### src/rtl/full_subtractor.sv
// Registered WIDTH-bit full subtractor built as a ripple chain of 1-bit borrow cells.
// One-cycle latency, full throughput, with a synchronous active-high reset.
module full_subtractor #(
    parameter int WIDTH = 1
) (
    input  logic [WIDTH-1:0] a,
    input  logic [WIDTH-1:0] b,
    input  logic             cin,
    output logic [WIDTH-1:0] diff,
    output logic             borrow,
    input  logic             clk,
    input  logic             rst,
    input  logic             in_valid,
    output logic             out_valid
);

    // Walks the borrow through one cell per bit. A local variable carries the borrow,
    // so no vector ends up depending on its own bits.
    function automatic logic [WIDTH:0] ripple_sub(
        input logic [WIDTH-1:0] x,
        input logic [WIDTH-1:0] y,
        input logic             c
    );
        logic [WIDTH-1:0] d;
        logic             bw;
        d  = '0;
        bw = c;
        for (int i = 0; i < WIDTH; i++) begin
            d[i] = x[i] ^ y[i] ^ bw;
            bw   = (~x[i] & y[i]) | (~x[i] & bw) | (y[i] & bw);
        end
        return {bw, d};
    endfunction

    logic [WIDTH:0] result;

    always_comb begin
        result = ripple_sub(a, b, cin);
    end

    // Reset wins over a coincident operation; idle cycles keep the last result.
    always_ff @(posedge clk) begin
        if (rst) begin
            diff      <= '0;
            borrow    <= 1'b0;
            out_valid <= 1'b0;
        end else begin
            out_valid <= in_valid;
            if (in_valid) begin
                diff   <= result[WIDTH-1:0];
                borrow <= result[WIDTH];
            end
        end
    end

endmodule

### config.mk
export PLATFORM = asap7
export DESIGN_NAME = full_subtractor
export DESIGN_NICKNAME = d
export VERILOG_FILES = /design/src/rtl/full_subtractor.sv
export SDC_FILE = /design/constraint.sdc
export NUM_CORES = 1
export LEC_CHECK = 0
export BUFFER_PORTS_ARGS = -buffer_cell BUFx4_ASAP7_75t_R
export CORE_AREA = 1 1 5.1 5.3
export CORNER = TC
export DETAILED_ROUTE_END_ITERATION = 10
export DIE_AREA = 0 0 6.1 6.3
export SYNTH_ARGS = -nofsm -noshare
export SYNTH_HDL_FRONTEND = slang
export SYNTH_SLANG_ARGS = --single-unit
### constraint.sdc
# times in ps, capacitances in fF
create_clock -name clk -period 145 [get_ports clk]
set_input_delay 7.25 -clock clk [delete_from_list [all_inputs] [get_ports clk]]
set_output_delay 7.25 -clock clk [all_outputs]
set_load 2 [all_outputs]
==> impl_metrics.py, run 1 <==
metrics = {
    "yosys": {
        "post_synth_inst_count": 15,
        "number_of_flip_flops_and_latches_in_the_synthesized_netlist": 3,
        "yosysTopAreaCell": "DFFHQNx1",
        "synth.avg_cell_area_um2": 0.1254,
        "syn-num-nets": 22,
        "synth_area_um2": 1.881,
        "synth-warning-count": 1,
        "synth_top_cells_by_area": "DFFHQNx1 47%, FAx1 11%, AND2x2 9.3%, INVx1 9.3%, OA211x2 6.2%",
        "synth.yosys.seq_area_share_pct": 46.51,
        "synth_top_cell_area_share_pct": 46.51,
        "synth.lib_cells_used.distinct": 9,
    },
    "clock_tree": {
        "register_clock_pin_slew_on_the_reported_worst_setup_and_hold_paths_ps": 9,
        "tritoncts": "built",
        "root_buffer": "BUFx2",
        "htreeDepth": 1,
        "tritoncts.num_buffers": 3,
        "post_cts.resized_instances": 0,
        "clock-sinks": 3,
        "worstSkewPairLatency_ps": 34,
        "cts_setup_buffers": 0,
        "clock_path_buffers": 2,
        "ctsHoldBuffers": 0,
    },
    "power_and_ir_drop": {
        "power_density_nw_per_um2": 21370,
        "vdd_drop_max_v": 0.002286,
        "pnr_total_power_uw": 82.57,
        "p_leak_nw": 2.779,
    },
    "layout": {
        "n_antenna_cell": 0,
        "flow.area_growth_from_synthesis_pct": 105.4,
        "post-route-util_pct": 23.56,
        "layout_filler_cell_count": 81,
        "post_layout_nonfiller_instances": 57,
        "drive_gt1_share_pct": 62.96,
        "fin_nets": 35,
    },
    "worst_hold_path": {
        "hp-class": "in2reg",
        "worstHoldStart": "rst",
    },
    "worst_setup_path": {
        "worst-path-max-fanout": 2,
        "crit_end": "diff",
        "critical_path.max_stage_delay_ps": 55,
        "ordered_cell_list_for_the_critical_path": "INVx1 > BUFx4",
        "worstPathRequired_ps": 138,
        "worst-setup-path-type": "reg2out",
        "startpoint": "diff",
        "reg2reg_from": "borrow",
        "reg2reg_to": "borrow",
        "critPathCaptureType": "output pin",
        "timing.critical_path.arrival_ps": 127,
        "critPathSlowestCell": "DFFHQNx1",
        "timing.critical_path.from_type": "flop",
        "flop_to_flop_setup_slack_ps": 44,
        "ff2ff_path_depth": 2,
    },
    "placement": {
        "placed_cells_incl_taps": 53,
        "place_ws_ps": 1.046,
        "io_buffer_count": 8,
        "dp.final_hpwl_um": 29.70,
        "routability_driven_placement_congestion_ratio": 0.4596,
    },
    "floorplan": {
        "floorplan.die_area_um2": 38.43,
        "top_level_i_o_count": 9,
        "core.rowCount": 15,
        "core_area_um2": 16.40,
        "die_h_um": 6.300,
        "initial_core_util_pct": 11.47,
        "die_x_extent_um": 6.100,
    },
    "detailed_routing": {
        "drc_errors": 0,
        "drt_wl_total_um": 34,
        "detail_route.wirelength.m2_um": 9,
        "detail_route.iter0.violations": 6,
        "routed_wirelength_normalized_by_instance_count_um": 0.5965,
        "drt.antenna.violating_nets": 0,
        "drt_first_pass_iters": 2,
        "vias": 146,
        "m4_wirelength_um": 7,
        "vias_per_cell": 2.561,
        "m3RoutedLength_um": 11,
    },
    "global_route": {
        "global_route_wire_length_before_repair_um": 52,
        "via_count_of_the_first_global_routing_pass": 158,
        "grt_max_degree": 6,
        "grt.overflow.total": 0,
        "grt_use_total_pct": 1.403,
    },
    "timing": {
        "period_needed_ps": 134.6,
        "worst_slack_ps": 10.36,
        "report.final.slew_viol_count": 0,
        "setup_total_negative_slack_ps": 0,
        "fin_skew_ps": 0,
        "timing.slew.headroom_pct": 87.80,
        "setup_violations": 0,
        "final-hold-violation-count": 0,
        "tightestPinTransition_ps": 39.03,
        "achievable-frequency_mhz": 7427,
        "grt_setup_unrepaired": "no",
        "period_share_pct": 92.86,
    },
    "run_status": {
        "status": "complete, no violations",
    },
    "job": {
        "max_cap_viol_count": 0,
    },
}
==> layout make-up <==
| type | instances | area [um^2] | share of cell area (%) |
|---|---|---|---|
| clock buffers | 4 | 0.2916 | 7.547 |
| inverters | 5 | 0.2333 | 6.038 |
| multi-input cells | 7 | 0.7727 | 20.00 |
| flip-flops and latches | 3 | 0.8748 | 22.64 |
| well taps | 30 | 0.8748 | 22.64 |
| repair buffers | 8 | 0.8165 | 21.13 |
==> worst max-delay path: cells and delay by family, from the launching register on <==
| kind | cells | cell delay, ps |
|---|---|---|
| DFF | 1 | 55 |
| buffers and inverters | 2 | 38 |
==> cell usage after synthesis <==
| cell type | n |
|---|---|
| FAx1 | 1 |
| OA211x2 | 1 |
| OA21x2 | 1 |
| INVx1 | 4 |
| NOR2x1 | 1 |
| INVx2 | 1 |
| DFFHQNx1 | 3 |
| NAND2x1 | 1 |
| AND2x2 | 2 |
==> through the flow <==
step / area [um^2] / hold slack (ps)
finish: 3.864 / 6.222
floorplan: 1.881 / 14.27
global route: 3.864 / 5.838
detailed placement: 3.572 / 43.40
CTS: 3.864 / 5.826
global placement: 3.572 / 43.23
==> how the worst min path moves through the flow <==
stage / to / slack (ps) / cells past startpoint
5_1_grt: out_valid / 6 / 2
4_1_cts: diff / 6 / 3
6_report: diff / 6 / 3
2_1_floorplan: out_valid / 14 / 1
3_3_place_gp: diff / 43 / 3
3_5_place_dp: out_valid / 43 / 2
==> placed cells by master (no fill, tap or decap), drive strengths merged <==
| master | n |
|---|---|
| AND2 | 2 |
| BUF | 12 |
| DFFHQN | 3 |
| FA | 1 |
| INV | 5 |
| NAND2 | 1 |
| NOR2 | 1 |
| OA21 | 1 |
| OA211 | 1 |
==> report_power, final <==
| group | internal, mW | total (mW) | leakage, nW | switching (mW) |
|---|---|---|---|---|
| Clock | 0.0274 | 0.0402 | 0.273 | 0.0127 |
| Combinational | 0.00936 | 0.0148 | 1.83 | 0.00544 |
| Sequential | 0.0267 | 0.0276 | 0.680 | 0.000928 |
==> registers in the layout, summed over array words and instances, names as in the netlist <==
register / count
borrow: 1
diff: 1
out_valid: 1
==> logic make-up (layout without fill, tap and decap cells) <==
kind of cell | count (synthesis) | in the layout | synth area share, %
DFF | 3 | 3 | 46.51
and+or+nand+nor | 4 | 4 | 18.60
adders and majority gates | 1 | 1 | 10.85
buffers and inverters | 5 | 17 | 12.40
AOI/OAI and AO/OA | 2 | 2 | 11.63
==> layer usage <==
metal	vias to the layer above	share of wire (%)	global-route usage (%)
M1	64	-	-
M2	66	26	1.327
M3	11	32	1.383
M4	5	21	1.261
M5	0	18	3.482
M6	0	0	0
M7	-	0	0
Power figures use the tool's default switching activity.
==> run 2, diff against run 1 <==
- ABC_AREA: not set -> 1
- CTS_CLUSTER_DIAMETER: not set -> 50
==> impl_metrics.py, run 2 <==
metrics = {
    "timing": {
        "report.final.slew_viol_count": 0,
        "finalHoldWorstSlack_ps": 5.553,
        "tightestPinTransition_ps": 34.88,
        "achievable-frequency_mhz": 7444,
        "setup_total_negative_slack_ps": 0,
        "worst_slack_ps": 10.66,
        "final-hold-violation-count": 0,
        "fin_skew_ps": 0,
        "period_share_pct": 92.65,
        "setup_violations": 0,
        "period_needed_ps": 134.3,
        "timing.slew.headroom_pct": 89.10,
        "grt_setup_unrepaired": "no",
    },
    "clock_tree": {
        "cts_setup_buffers": 0,
        "worstSkewPairLatency_ps": 34,
        "post_cts.resized_instances": 0,
        "tritoncts.num_buffers": 3,
        "root_buffer": "BUFx2",
        "register_clock_pin_slew_on_the_reported_worst_setup_and_hold_paths_ps": 10,
        "tritoncts": "built",
        "clock_path_buffers": 2,
        "htreeDepth": 1,
        "clock-sinks": 3,
        "ctsHoldBuffers": 1,
    },
    "placement": {
        "dp.final_hpwl_um": 33.40,
        "post_dp_cell_area_um2": 4.053,
        "routability_driven_placement_congestion_ratio": 0.4575,
        "place_ws_ps": -3.870,
        "io_buffer_count": 8,
        "placed_cells_incl_taps": 56,
    },
    "layout": {
        "layout_filler_cell_count": 95,
        "flow.area_growth_from_synthesis_pct": 94.27,
        "post-route-util_pct": 26.93,
        "finish.instance_area_um2": 4.418,
        "layout.cells.most_common": "BUFx4",
        "n_antenna_cell": 0,
        "post_layout_nonfiller_instances": 61,
        "multi_input_comb_area_um2": 1.050,
        "most_used_cells_in_the_layout_excluding_fill_and_tap_cells": "8 x BUFx4, 5 x BUFx2, 3 x NOR2x2, 3 x DFFHQNx1",
        "register_area_um2": 0.8748,
        "top_regs": "borrow (1), diff (1), out_valid (1)",
        "drive_gt1_share_pct": 70.97,
        "fin_nets": 39,
    },
    "job": {
        "max_cap_viol_count": 0,
    },
    "detailed_routing": {
        "drt.antenna.violating_nets": 0,
        "detail_route.iter0.violations": 1,
        "vias": 167,
        "vias_per_cell": 2.738,
        "drc_errors": 0,
        "drt_first_pass_iters": 2,
        "routed_wirelength_normalized_by_instance_count_um": 0.5738,
        "drt_wl_total_um": 35,
    },
    "floorplan": {
        "die_x_extent_um": 6.100,
        "core.rowCount": 15,
        "die_h_um": 6.300,
        "core_area_um2": 16.40,
        "top_level_i_o_count": 9,
        "floorplan.die_area_um2": 38.43,
        "initial_core_util_pct": 13.86,
    },
    "worst_setup_path": {
        "critPathCaptureType": "output pin",
        "timing.critical_path.arrival_ps": 127,
        "critical_path.max_stage_delay_ps": 56,
        "worstPathRequired_ps": 138,
        "critPathSlowestCell": "DFFHQNx1",
        "worst-setup-path-type": "reg2out",
        "worst-path-max-fanout": 2,
        "ordered_cell_list_for_the_critical_path": "INVx3 > BUFx4",
        "timing.critical_path.from_type": "flop",
    },
    "yosys": {
        "synthFlopType": "DFFHQNx1",
        "synth_top_cell_area_share_pct": 38.46,
        "number_of_flip_flops_and_latches_in_the_synthesized_netlist": 3,
        "post_synth_inst_count": 17,
        "synth.yosys.seq_area_share_pct": 38.46,
        "synth-warning-count": 1,
        "synth_top_cells_by_count": "3 x DFFHQNx1, 3 x NOR2x2",
        "synth-async-reset-ratio_pct": 0,
        "synth.lib_cells_used.distinct": 9,
        "synth_top_cells_by_area": "DFFHQNx1 38%, NOR2x2 19%, OAI21x1 10%, FAx1 9.0%, INVx3 6.4%",
        "syn-num-nets": 24,
        "yosysTopAreaCell": "DFFHQNx1",
        "synth_area_um2": 2.274,
        "synth.avg_cell_area_um2": 0.1338,
    },
    "global_route": {
        "via_count_of_the_first_global_routing_pass": 184,
        "grt.overflow.total": 0,
        "grt_use_total_pct": 1.730,
        "global_route_wire_length_before_repair_um": 74,
        "grt_max_degree": 5,
    },
    "power_and_ir_drop": {
        "power.sequential.fraction_pct": 31.0,
        "vdd_drop_max_v": 0.003872,
        "internal_power_of_the_cells_uw": 65.62,
        "switching_share_pct": 26.52,
        "power_density_nw_per_um2": 20210,
        "combPwrFrac_pct": 23.8,
        "pnr_total_power_uw": 89.30,
        "p_leak_nw": 3.177,
        "pwr-share-clk_pct": 45.3,
        "sw_pwr_uw": 23.68,
    },
    "run_status": {
        "status": "complete, no violations",
    },
    "worst_hold_path": {
        "hp-class": "in2reg",
    },
}
## run 2: worst paths after layout
path / slack [ps] / cells after the start / startpoint / to
worst min register to register: 69 / 3 / borrow / borrow
worst max register to register: 43 / 3 / borrow / borrow
worst max-delay path: 11 / 2 / diff / diff
worst min-delay path: 6 / 3 / in_valid / out_valid
## run 2: kinds of logic (layout without fill, tap and decap cells)
family / Yosys count / in the layout / share of synthesized area [%]
buffers and inverters: 6 / 20 / 15.38
and+or+nand+nor: 5 / 5 / 26.92
DFF: 3 / 3 / 38.46
AOI/OAI and AO/OA: 2 / 2 / 10.26
adders and majority gates: 1 / 1 / 8.974
## run 2: critical path: cells and delay by family (launching register included)
kind	cells	cell delay (ps)
buf+inv	2	37
flops	1	56
## run 2: power groups by stage
stage | Combinational, mW | Clock [mW] | Sequential (mW)
final | 0.0212 | 0.0404 | 0.0276
after CTS | 0.0216 | 0.0408 | 0.0276
after global routing | 0.0224 | 0.0430 | 0.0276
after detailed placement | 0.0211 | 0 | 0.0281
after floorplan | 0.0109 | 0 | 0.0281
after global placement | 0.0210 | 0 | 0.0281
## run 2: layer usage
metal / up-vias / wire, um / part of all wire (%) / global-route usage, %
M5: 0 / 2 / 5.7 / 0.7617
M1: 72 / - / - / -
M7: - / 0 / 0 / 0
M4: 5 / 7 / 20 / 3.096
M2: 73 / 12 / 34 / 2.860
M6: 0 / 0 / 0 / 0
M3: 17 / 13 / 37 / 2.278
## run 2: cell type report
cell class,instances,area share [%]
clock buffers,4,6.601
repair buffers,10,22.11
well taps,30,19.80
inverters,6,7.921
multi-input cells,8,23.76
flip-flops and latches,3,19.80
==> run 3, diff against run 2 <==
- clock period: 145 -> 155 ps (I/O delays scaled with it)
==> impl_metrics.py, run 3 (same netlist as run 2, synthesis figures left out) <==
metrics = {
    "run_status": {
        "status": "complete, no violations",
    },
    "timing": {
        "grt_setup_unrepaired": "no",
        "period_needed_ps": 135.4,
        "tightestPinTransition_ps": 34.16,
        "timing.slew.headroom_pct": 89.32,
        "setup_total_negative_slack_ps": 0,
        "achievable-frequency_mhz": 7385,
        "final-hold-violation-count": 0,
        "period_share_pct": 87.36,
        "report.final.slew_viol_count": 0,
        "fin_skew_ps": 0,
        "setup_violations": 0,
    },
    "power_and_ir_drop": {
        "p_leak_nw": 3.177,
        "pwr-share-clk_pct": 45.3,
        "sw_pwr_uw": 22.27,
        "vdd_drop_max_v": 0.002983,
        "power.sequential.fraction_pct": 30.9,
        "combPwrFrac_pct": 23.8,
        "power_density_nw_per_um2": 18940,
        "internal_power_of_the_cells_uw": 61.39,
        "switching_share_pct": 26.62,
    },
    "detailed_routing": {
        "drt.antenna.violating_nets": 0,
        "drt_wl_total_um": 35,
        "routed_wirelength_normalized_by_instance_count_um": 0.5738,
        "vias": 163,
        "vias_per_cell": 2.672,
        "detail_route.iter0.violations": 2,
        "detail_route.wirelength.m2_um": 12,
        "drc_errors": 0,
        "drt_first_pass_iters": 2,
        "m3RoutedLength_um": 12,
        "m4_wirelength_um": 8,
    },
    "clock_tree": {
        "root_buffer": "BUFx2",
        "ctsHoldBuffers": 1,
        "worstSkewPairLatency_ps": 34,
        "tritoncts.num_buffers": 3,
        "cts_setup_buffers": 0,
        "post_cts.resized_instances": 0,
        "register_clock_pin_slew_on_the_reported_worst_setup_and_hold_paths_ps": 10,
        "tritoncts": "built",
        "clock_path_buffers": 2,
        "clock-sinks": 3,
        "htreeDepth": 1,
    },
    "worst_setup_path": {
        "worst-path-max-fanout": 2,
        "timing.critical_path.from_type": "flop",
        "critPathCaptureType": "output pin",
        "worstPathRequired_ps": 147,
        "worst-setup-path-type": "reg2out",
        "timing.critical_path.arrival_ps": 128,
    },
    "global_route": {
        "global_route_wire_length_before_repair_um": 71,
        "grt_max_degree": 5,
        "via_count_of_the_first_global_routing_pass": 169,
        "grt.overflow.total": 0,
        "grt_use_total_pct": 1.750,
    },
    "layout": {
        "drive_gt1_share_pct": 70.97,
        "layout_filler_cell_count": 97,
        "layout.cells.most_common": "BUFx4",
        "most_used_cells_in_the_layout_excluding_fill_and_tap_cells": "8 x BUFx4, 5 x BUFx2, 3 x NOR2x2, 3 x DFFHQNx1",
        "top_regs": "borrow (1), diff (1), out_valid (1)",
        "post-route-util_pct": 26.93,
        "fin_nets": 39,
        "n_antenna_cell": 0,
        "flow.area_growth_from_synthesis_pct": 94.27,
    },
    "job": {
        "max_cap_viol_count": 0,
    },
    "placement": {
        "dp.final_hpwl_um": 32.80,
        "io_buffer_count": 8,
        "routability_driven_placement_congestion_ratio": 0.4587,
    },
    "floorplan": {
        "core.rowCount": 15,
        "floorplan.die_area_um2": 38.43,
        "die_h_um": 6.300,
        "core_area_um2": 16.40,
        "top_level_i_o_count": 9,
        "die_x_extent_um": 6.100,
        "initial_core_util_pct": 13.86,
    },
    "worst_hold_path": {
        "hp-class": "in2reg",
    },
}
## run 3: power groups by stage
stage | clock (mW) | sequential (mW) | combinational, mW
finish | 0.0379 | 0.0259 | 0.0199
global route | 0.0399 | 0.0260 | 0.0209
CTS | 0.0382 | 0.0259 | 0.0202
detailed placement | 0 | 0.0263 | 0.0197
global placement | 0 | 0.0263 | 0.0196
floorplan | 0 | 0.0263 | 0.0102
## run 3: final cells by class
class	count	area, um^2	area share (%)
Clock buffer	4	0.2916	6.601
Inverter	6	0.3499	7.921
Multi-Input combinational cell	8	1.050	23.76
Sequential cell	3	0.8748	19.80
Tap cell	30	0.8748	19.80
Timing Repair Buffer	10	0.9769	22.11
## run 3: worst paths after layout
check,from,end,slack (ps),depth (start not counted)
max reg2reg,diff,diff,52,3
min,in_valid,out_valid,6,3
min reg2reg,borrow,borrow,69,3
max,diff,diff,20,2
## run 3: layer usage
layer / vias to the layer above / GRT usage, % / share of wire [%]
M7: - / 0 / 0
M6: 0 / 0 / 0
M5: 0 / 1.088 / 8.6
M4: 7 / 3.211 / 23
M3: 14 / 2.034 / 34
M2: 70 / 2.860 / 34
M1: 72 / - / -
## run 3: through the flow
step | setup WS (ps) | hold WS (ps) | total power [mW] | cell area (um^2) | std cells
after global placement | 7.176 | 29.80 | 0.04592 | 4.053 | 56
after detailed placement | 6.404 | 29.87 | 0.04608 | 4.053 | 56
after global routing | 14.26 | 6.942 | 0.08678 | 4.418 | 61
final | 19.59 | 6.075 | 0.08366 | 4.418 | 61
after floorplan | 23.62 | 4.932 | 0.03647 | 2.274 | 17
after CTS | 19.18 | 6.051 | 0.08429 | 4.418 | 61
## run 3: worst max-delay path, stage by stage (launching register included)
cell      delay [ps]
DFFHQNx1          56
INVx3             10
BUFx4             27
